File: src/rtl/counter_0to19.sv
// counter_0to19 -- BCD up/down counter over 0..19 with a two-digit
// multiplexed 7-segment display driver.
//
// Parameters:
//   SCAN_DIV    clk cycles each display digit is held (legal 1..65535)
//   SEG_ACT_LOW 1 = seg/dig_sel active-low (common anode), 0 = active-high
//
// Ports:
//   clk      system clock (single domain, shared with the div_100 divider)
//   rst      synchronous active-high reset
//   div_clk  count strobe level from div_100; a rising edge is one tick
//   en       count enable, sampled at the tick edge
//   up       direction (1 = up, 0 = down), sampled at the tick edge
//   tens     BCD tens digit (0..1)
//   ones     BCD ones digit (0..9)
//   wrap     one-clk pulse after a 19->0 or 0->19 transition
//   seg      registered segment drive, {g,f,e,d,c,b,a}
//   dig_sel  registered digit enable, bit0 = ones, bit1 = tens
module counter_0to19 #(
  parameter int unsigned SCAN_DIV    = 4,
  parameter bit          SEG_ACT_LOW = 1'b1
) (
  input  logic       clk,
  input  logic       rst,
  input  logic       div_clk,
  input  logic       en,
  input  logic       up,
  output logic       tens,
  output logic [3:0] ones,
  output logic       wrap,
  output logic [6:0] seg,
  output logic [1:0] dig_sel
);

  localparam logic [15:0] SCAN_LAST = 16'(SCAN_DIV - 1);
  // Inactive drive levels; XOR with these converts active-high to board levels.
  localparam logic [6:0]  SEG_OFF   = {7{SEG_ACT_LOW}};
  localparam logic [1:0]  DIG_OFF   = {2{SEG_ACT_LOW}};

  typedef enum logic {
    PTR_ONES = 1'b0,
    PTR_TENS = 1'b1
  } ptr_t;

  ptr_t        ptr_q, ptr_d;
  logic        div_prev;
  logic        tick;
  logic [15:0] scan_cnt;
  logic        scan_last;
  logic        tens_d;
  logic [3:0]  ones_d;
  logic        wrap_d;
  logic [3:0]  digit;
  logic        blank;
  logic [6:0]  seg_on;
  logic [1:0]  dig_on;

  // ---------------------------------------------------------------------
  // Strobe edge detect. div_prev follows div_clk even in reset so that a
  // strobe already high at release does not produce a spurious tick.
  // ---------------------------------------------------------------------
  always_ff @(posedge clk) begin
    div_prev <= div_clk;
  end

  always_comb begin
    tick = div_clk & ~div_prev;
  end

  // ---------------------------------------------------------------------
  // BCD count next-state
  // ---------------------------------------------------------------------
  always_comb begin
    tens_d = tens;
    ones_d = ones;
    wrap_d = 1'b0;
    if (tick && en) begin
      if (up) begin
        if (ones >= 4'd9) begin
          ones_d = 4'd0;
          if (tens) begin
            tens_d = 1'b0;
            wrap_d = 1'b1;
          end else begin
            tens_d = 1'b1;
          end
        end else begin
          ones_d = ones + 4'd1;
        end
      end else begin
        if (ones == 4'd0) begin
          ones_d = 4'd9;
          if (tens) begin
            tens_d = 1'b0;
          end else begin
            tens_d = 1'b1;
            wrap_d = 1'b1;
          end
        end else if (ones > 4'd9) begin
          ones_d = 4'd9;
        end else begin
          ones_d = ones - 4'd1;
        end
      end
    end
  end

  always_ff @(posedge clk) begin
    if (rst) begin
      tens <= 1'b0;
      ones <= '0;
      wrap <= 1'b0;
    end else begin
      tens <= tens_d;
      ones <= ones_d;
      wrap <= wrap_d;
    end
  end

  // ---------------------------------------------------------------------
  // Display scan: hold each digit SCAN_DIV clocks, then swap.
  // ---------------------------------------------------------------------
  always_comb begin
    scan_last = (scan_cnt == SCAN_LAST);
  end

  always_ff @(posedge clk) begin
    if (rst) begin
      scan_cnt <= '0;
    end else if (scan_last) begin
      scan_cnt <= '0;
    end else begin
      scan_cnt <= scan_cnt + 16'd1;
    end
  end

  always_ff @(posedge clk) begin
    if (rst) begin
      ptr_q <= PTR_ONES;
    end else begin
      ptr_q <= ptr_d;
    end
  end

  always_comb begin
    ptr_d = ptr_q;
    if (scan_last) begin
      ptr_d = (ptr_q == PTR_ONES) ? PTR_TENS : PTR_ONES;
    end
  end

  // ---------------------------------------------------------------------
  // Digit select and 7-segment decode (active-high internally)
  // ---------------------------------------------------------------------
  always_comb begin
    digit  = ones;
    blank  = 1'b0;
    dig_on = 2'b01;
    if (ptr_q == PTR_TENS) begin
      digit  = {3'b000, tens};
      blank  = ~tens;   // leading-zero blanking; digit stays selected
      dig_on = 2'b10;
    end
  end

  always_comb begin
    seg_on = 7'h00;
    if (!blank) begin
      case (digit)
        4'd0:    seg_on = 7'h3F;
        4'd1:    seg_on = 7'h06;
        4'd2:    seg_on = 7'h5B;
        4'd3:    seg_on = 7'h4F;
        4'd4:    seg_on = 7'h66;
        4'd5:    seg_on = 7'h6D;
        4'd6:    seg_on = 7'h7D;
        4'd7:    seg_on = 7'h07;
        4'd8:    seg_on = 7'h7F;
        4'd9:    seg_on = 7'h6F;
        default: seg_on = 7'h00;
      endcase
    end
  end

  always_ff @(posedge clk) begin
    if (rst) begin
      seg     <= SEG_OFF;
      dig_sel <= DIG_OFF;
    end else begin
      seg     <= seg_on ^ SEG_OFF;
      dig_sel <= dig_on ^ DIG_OFF;
    end
  end

endmodule
File: config.mk
export PLATFORM = asap7
export DESIGN_NAME = counter_0to19
export DESIGN_NICKNAME = d
export VERILOG_FILES = /design/src/rtl/counter_0to19.sv
export SDC_FILE = /design/constraint.sdc
export NUM_CORES = 1
export LEC_CHECK = 0
export ABC_AREA = 1
export BUFFER_PORTS_ARGS = -buffer_cell BUFx2_ASAP7_75t_R
export CAP_MARGIN = 20
export CORE_ASPECT_RATIO = 1.75
export CORE_MARGIN = 0.75
export CORE_UTILIZATION = 59
export CORNER = WC
export DETAILED_ROUTE_END_ITERATION = 7
export PLACE_DENSITY = 0.89
export SLEW_MARGIN = 40
export SYNTH_ARGS = -nofsm -noshare
export SYNTH_HDL_FRONTEND = slang
export SYNTH_SLANG_ARGS = --single-unit
export TNS_END_PERCENT = 50
File: constraint.sdc
# times in ps, capacitances in fF
create_clock -name clk -period 386 [get_ports clk]
set_clock_uncertainty 15 [all_clocks]
set_input_delay 77.2 -clock clk [delete_from_list [all_inputs] [get_ports clk]]
set_output_delay 77.2 -clock clk [all_outputs]
set_load 2 [all_outputs]
==> results of run 1 <==
==> power by group through the flow <==
| stage | sequential (mW) | clock, mW | combinational (mW) |
|---|---|---|---|
| 2_1_floorplan | 0.0892 | 0 | 0.0229 |
| 3_3_place_gp | 0.0895 | 0 | 0.0272 |
| 3_5_place_dp | 0.0896 | 0 | 0.0275 |
| 4_1_cts | 0.0861 | 0.0569 | 0.0279 |
| 5_1_grt | 0.0863 | 0.0589 | 0.0296 |
| 6_report | 0.0861 | 0.0562 | 0.0280 |
==> synth_stat cells <==
cell type,count,area [um^2]
NAND3x2,2,0.583
AND2x2,18,1.57
DFFHQNx1,33,9.62
BUFx2,1,0.0729
AOI21x1,10,1.17
NOR2x2,7,1.02
AO21x1,12,1.05
INVx2,5,0.292
XOR2x2,4,0.642
AND2x4,1,0.146
OA211x2,1,0.117
OA21x2,3,0.306
NOR2x1,34,2.97
AND3x1,7,0.612
NOR3x2,2,0.583
NOR3x1,4,0.642
INVx1,29,1.27
NAND2x1,22,1.92
XNOR2x2,1,0.160
AND4x1,1,0.102
BUFx6f,1,0.146
NAND2x2,5,0.729
BUFx12f,1,0.262
OR4x1,1,0.102
OAI21x1,18,2.10
NAND3x1,4,0.642
BUFx4f,2,0.233
==> per-layer routing <==
metal | vias up | track usage (%)
M6 | 0 | 0
M4 | 19 | 2.25
M5 | 0 | 3.34
M7 | - | 0
M1 | 782 | -
M2 | 948 | 14.7
M3 | 55 | 19.3
==> cells by family (layout without fill, tap and decap cells) <==
| logic type | after synthesis | in the layout | share of synthesized area (%) |
|---|---|---|---|
| xor gates and xnor gates | 5 | 5 | 2.76 |
| buffers and inverters | 39 | 75 | 7.82 |
| DFF | 33 | 33 | 33.1 |
| AOI/OAI and AO/OA | 44 | 44 | 16.3 |
| and+or+nand+nor | 108 | 108 | 40.0 |
==> cell type report <==
class | instances | area share, %
inverters | 34 | 4.66
well taps | 68 | 5.87
clock buffers | 8 | 2.50
repair buffers | 33 | 7.68
multi-input cells | 157 | 50.8
flip-flops and latches | 33 | 28.5
==> placed cells by master (no fill, tap or decap), types with 2 or more instances in the layout <==
cell type   n
OAI21x1    18
BUFx3       3
NAND2x1    22
INVx1      28
BUFx10      2
AND2x2     18
NAND2x2     5
AND3x1      7
BUFx2      34
NAND3x2     2
DFFHQNx1   33
NAND3x1     4
NOR3x2      2
BUFx6f      2
NOR3x1      4
NOR2x1     34
AO21x1     12
OA21x2      3
XOR2x2      4
NOR2x2      7
INVx2       6
AOI21x1    10
==> final timing paths <==
path	slack (ps)	start	endpoint	cells past startpoint
worst max-delay path	14	scan_cnt[4]$_SDFF_PP0_	scan_cnt[10]$_SDFF_PP0_	6
worst min-delay path	10	div_clk	div_prev$_DFF_P_	2
worst max register to register	14	scan_cnt[4]$_SDFF_PP0_	scan_cnt[10]$_SDFF_PP0_	6
worst min register to register	92	ptr_q$_SDFFE_PP0P_	dig_sel[1]$_SDFF_PP1_	2
==> timing repair <==
action                                 4_1_cts  5_1_grt
gates resized for setup                      0        3
setup buffers                                1        4
hold buffers                                 1        1
setup endpoints to repair                    1        4
gates cloned                                 0        0
endpoints found under the hold margin        1        2
pin swaps                                    0        0
==> flip-flops by register name, indices dropped and copies added (netlist names) <==
name	cells
scan_cnt	16
wrap	1
ones	4
dig_sel	2
seg	7
tens	1
div_prev	1
ptr_q	1
==> metrics by stage <==
stage                     power [mW]  utilization, %  TNS, ps  hold WS [ps]
after global routing           0.175            69.6   -0.496          2.90
after detailed placement       0.117            66.5        0          73.4
final                          0.170            69.6        0          9.68
after global placement         0.117            66.5        0          72.8
after floorplan                0.112               -        0          46.2
after CTS                      0.171            68.5        0          2.20
==> flow_metrics.py, run 1 <==
metrics = {
    "drt": {
        "drc_errors": 0,
        "viasPerCell": 5.42,
        "dr.max_layer_used": "M5",
        "wl_m4_um": 20,
        "wire_per_inst_um": 1.29,
        "num_vias": 1804,
        "drtAntennaViolNets": 0,
        "wl_um": 429,
        "first_iter_violations": 13,
        "m3_wirelength_um": 254,
        "first_pass_iters": 4,
        "wl_m2_um": 140,
    },
    "power_and_ir_drop": {
        "power_frac_comb_pct": 16.4,
        "power.density_nw_per_um2": 5040,
        "clkPwrFrac_pct": 33.0,
        "ir_drop_uv": 2780,
        "p_leak_nw": 414,
        "swShare_pct": 26.7,
        "p_switching_mw": 0.0454,
        "intPower_mw": 0.124,
        "p_seq_share_pct": 50.6,
    },
    "cells_and_area": {
        "final_cells": 333,
        "final_layout_size_suffix_gt1_share_pct": 34.3,
        "nets": 269,
        "n_fill_cell": 259,
        "fin_area_um2": 33.8,
        "seq_area_um2": 9.62,
        "multi_input_area_um2": 17.2,
        "syn_to_final_growth_pct": 16.2,
        "antenna_cells": 0,
    },
    "clock_tree": {
        "cts_sinks": 33,
        "cts_buffer_depth": 2,
        "root_buffer": "BUFx2",
        "clk_latency_ps": 77,
        "htreeDepth": 2,
        "cts_buffers": 5,
        "tritoncts": "done",
        "clk_pin_slew_ps": 49,
    },
    "worst_setup_path": {
        "path_buf_inv": 0,
        "cp_data_arrival_time_ps": 409,
        "path_class": "reg2reg",
        "crit_fanout": 5,
        "crit_slowest_cell": "DFFHQNx1",
        "cpMostUsedCell": "NOR2x1",
        "critPathMaxStageDelay_ps": 122,
        "end_kind": "flip-flop",
        "required_ps": 423,
        "crit_family": "simple AND/OR/NAND/NOR gates",
        "worstPathCellList": "NOR2x1 -> NAND2x1 -> NOR2x1 -> NAND2x1 -> NOR2x1 -> NOR3x1",
        "startpoint_type": "flip-flop",
    },
    "grt": {
        "grt_max_degree": 16,
        "gr-total-overflow": 0,
        "track_usage_pct": 8.29,
        "grt_pass1_vias": 1814,
        "grt_pass1_wl_um": 748,
    },
    "place": {
        "dp_cells": 318,
        "pre_cts_slack_ps": 20.3,
        "routabilityCongestion": 0.549,
        "portBuffers": 19,
        "dp.final_hpwl_um": 344,
        "post_dp_cell_area_um2": 32.3,
    },
    "flow_run": {
        "timing.max_cap.violations": 0,
    },
    "timing": {
        "hold_viol": 0,
        "setup_viol": 0,
        "slew_viol_final": 0,
        "worst_pin_slew_ps": 105,
        "maxSlewHeadroom_pct": 67.3,
        "fmax_ghz": 2.69,
        "rsz0062_at_grt": "true",
        "final.min_clock_period_ps": 372,
        "min_period_over_period_pct": 96.4,
        "timing.final.ws_setup_ps": 14.0,
    },
    "outcome": {
        "outcome": "completed",
    },
    "logic_synthesis": {
        "synth_nets": 234,
        "avgSynthCellArea_um2": 0.127,
        "synth-seq-area-share_pct": 33.1,
        "ys_seq_elements": 33,
        "synth_warnings": 1,
        "synthCells": 229,
        "ys_types": 27,
        "syn_area_um2": 29.1,
    },
    "die": {
        "io_pins": 20,
        "die_x_um": 6.81,
        "die-area_um2": 73.4,
        "die_h_um": 10.8,
        "rows": 34,
        "core_um2": 48.6,
        "start_util_pct": 59.8,
    },
    "hold_path": {
        "hp-class": "in2reg",
    },
}
Power figures use the tool's default switching activity.
==> run 2: changes to the inputs <==
Settings changed: CTS_BUF_LIST from default to BUFx8_ASAP7_75t_R BUFx16f_ASAP7_75t_R.
==> flow_metrics.py, run 2 (synthesis gave the netlist of run 1 again) <==
metrics = {
    "clock_tree": {
        "cts_buffers": 5,
        "htreeDepth": 2,
        "clk_pin_slew_ps": 21,
        "cts_buffer_depth": 2,
        "root_buffer": "BUFx8",
        "tritoncts": "done",
        "clk_latency_ps": 66,
        "cts_sinks": 33,
        "ctsResizeCount": 0,
    },
    "cells_and_area": {
        "fin_util_pct": 68.9,
        "final_cells": 328,
        "antenna_cells": 0,
        "top_regs": "scan_cnt: 16 flops, seg: 7 flops, ones: 4 flops",
        "syn_to_final_growth_pct": 15.2,
        "nets": 264,
        "final_layout_size_suffix_gt1_share_pct": 32.3,
        "top_register": "scan_cnt",
        "largest_reg_flops": 16,
        "mostFrequentLayoutCells": "NOR2x1 (34), DFFHQNx1 (33), INVx1 (30)",
        "final_common_cell": "NOR2x1",
    },
    "hold_path": {
        "hp-class": "in2reg",
    },
    "timing": {
        "setup_viol": 0,
        "timing.final.ws_setup_ps": 20.0,
        "fmax_ghz": 2.73,
        "rsz0062_at_grt": "false",
        "hold_viol": 0,
        "maxSlewHeadroom_pct": 67.1,
        "finalSetupTns_ps": 0,
        "min_period_over_period_pct": 94.8,
        "final.min_clock_period_ps": 366,
        "whs_ps": 22.8,
        "worst_pin_slew_ps": 105,
        "slew_viol_final": 0,
    },
    "worst_setup_path": {
        "required_ps": 416,
        "cp_data_arrival_time_ps": 396,
        "end_kind": "flip-flop",
        "path_class": "reg2reg",
        "crit_fanout": 4,
        "startpoint_type": "flip-flop",
    },
    "die": {
        "rows": 34,
        "io_pins": 20,
        "core_um2": 48.6,
        "die_h_um": 10.8,
        "die-area_um2": 73.4,
        "start_util_pct": 59.8,
        "die_x_um": 6.81,
    },
    "grt": {
        "use_m3_pct": 18.9,
        "grtUsagem2_pct": 14.3,
        "grt_max_degree": 16,
        "grt.busiest_layer": "M3",
        "grt_pass1_vias": 1798,
        "grt_pass1_wl_um": 733,
        "gr-total-overflow": 0,
        "use_m4_pct": 2.25,
        "track_usage_pct": 8.18,
    },
    "drt": {
        "drtAntennaViolNets": 0,
        "first_iter_violations": 24,
        "viasPerCell": 5.45,
        "drc_errors": 0,
        "wl_um": 416,
        "first_pass_iters": 4,
        "wire_per_inst_um": 1.27,
        "num_vias": 1786,
    },
    "place": {
        "pre_cts_slack_ps": 20.3,
        "routabilityCongestion": 0.549,
        "dp.final_hpwl_um": 344,
        "portBuffers": 19,
        "dp_cells": 318,
    },
    "flow_run": {
        "timing.max_cap.violations": 0,
    },
    "power_and_ir_drop": {
        "power.density_nw_per_um2": 5330,
        "p_leak_nw": 404,
        "ir_drop_uv": 3310,
    },
    "outcome": {
        "outcome": "completed",
    },
}
## run 2: critical path: stages, from the launching register on
cell and delay [ps]:
DFFHQNx1 110, NOR2x1 41, NAND2x1 36, NOR2x1 39, NAND2x1 46, NOR2x1 32
NOR3x1 25
## run 2: final cells by class
| type | instances | area, um^2 |
|---|---|---|
| fill | 273 | 15.1 |
| clock inverter | 3 | 0.160 |
| multi-input combinational | 157 | 17.2 |
| sequential | 33 | 9.62 |
| tap | 68 | 1.98 |
| inverter | 34 | 1.56 |
| clock buffer | 5 | 0.875 |
| timing repair buffer | 28 | 2.11 |
## run 2: path summary, 6_finish.rpt
path | startpoint | endpoint | slack (ps) | cells after the start
worst max-delay path | scan_cnt[5]$_SDFF_PP0_ | scan_cnt[10]$_SDFF_PP0_ | 20 | 6
worst min-delay path | rst | ones[2]$_SDFFE_PP0P_ | 23 | 2
worst max register to register | scan_cnt[5]$_SDFF_PP0_ | scan_cnt[10]$_SDFF_PP0_ | 20 | 6
worst min register to register | ptr_q$_SDFFE_PP0P_ | dig_sel[1]$_SDFF_PP1_ | 94 | 2
## run 2: through the flow
stage,power (mW),cell area (um^2)
after global routing,0.184,33.5
after detailed placement,0.117,32.3
final,0.179,33.5
after CTS,0.180,33.5
after floorplan,0.112,29.1
after global placement,0.117,32.3
## run 2: repair_timing
item | CTS | global route
setup buffers | 1 | 0
endpoints found under the hold margin | 1 | 0
hold buffers | 1 | 0
setup endpoints to repair | 1 | 0
## run 2: per-layer routing
metal / part of all wire, % / vias to the layer above / wire length (um)
M2: 33 / 947 / 139
M3: 59 / 50 / 244
M7: 0 / - / 0
M6: 0 / 0 / 0
M5: 3.6 / 0 / 15
M1: - / 771 / -
M4: 3.8 / 18 / 16
## run 2: power by group
group | switching, mW | internal, mW | leakage (nW)
logic | 0.0162 | 0.0112 | 295
registers | 0.00227 | 0.0846 | 91.4
clock network | 0.0281 | 0.0358 | 18.3
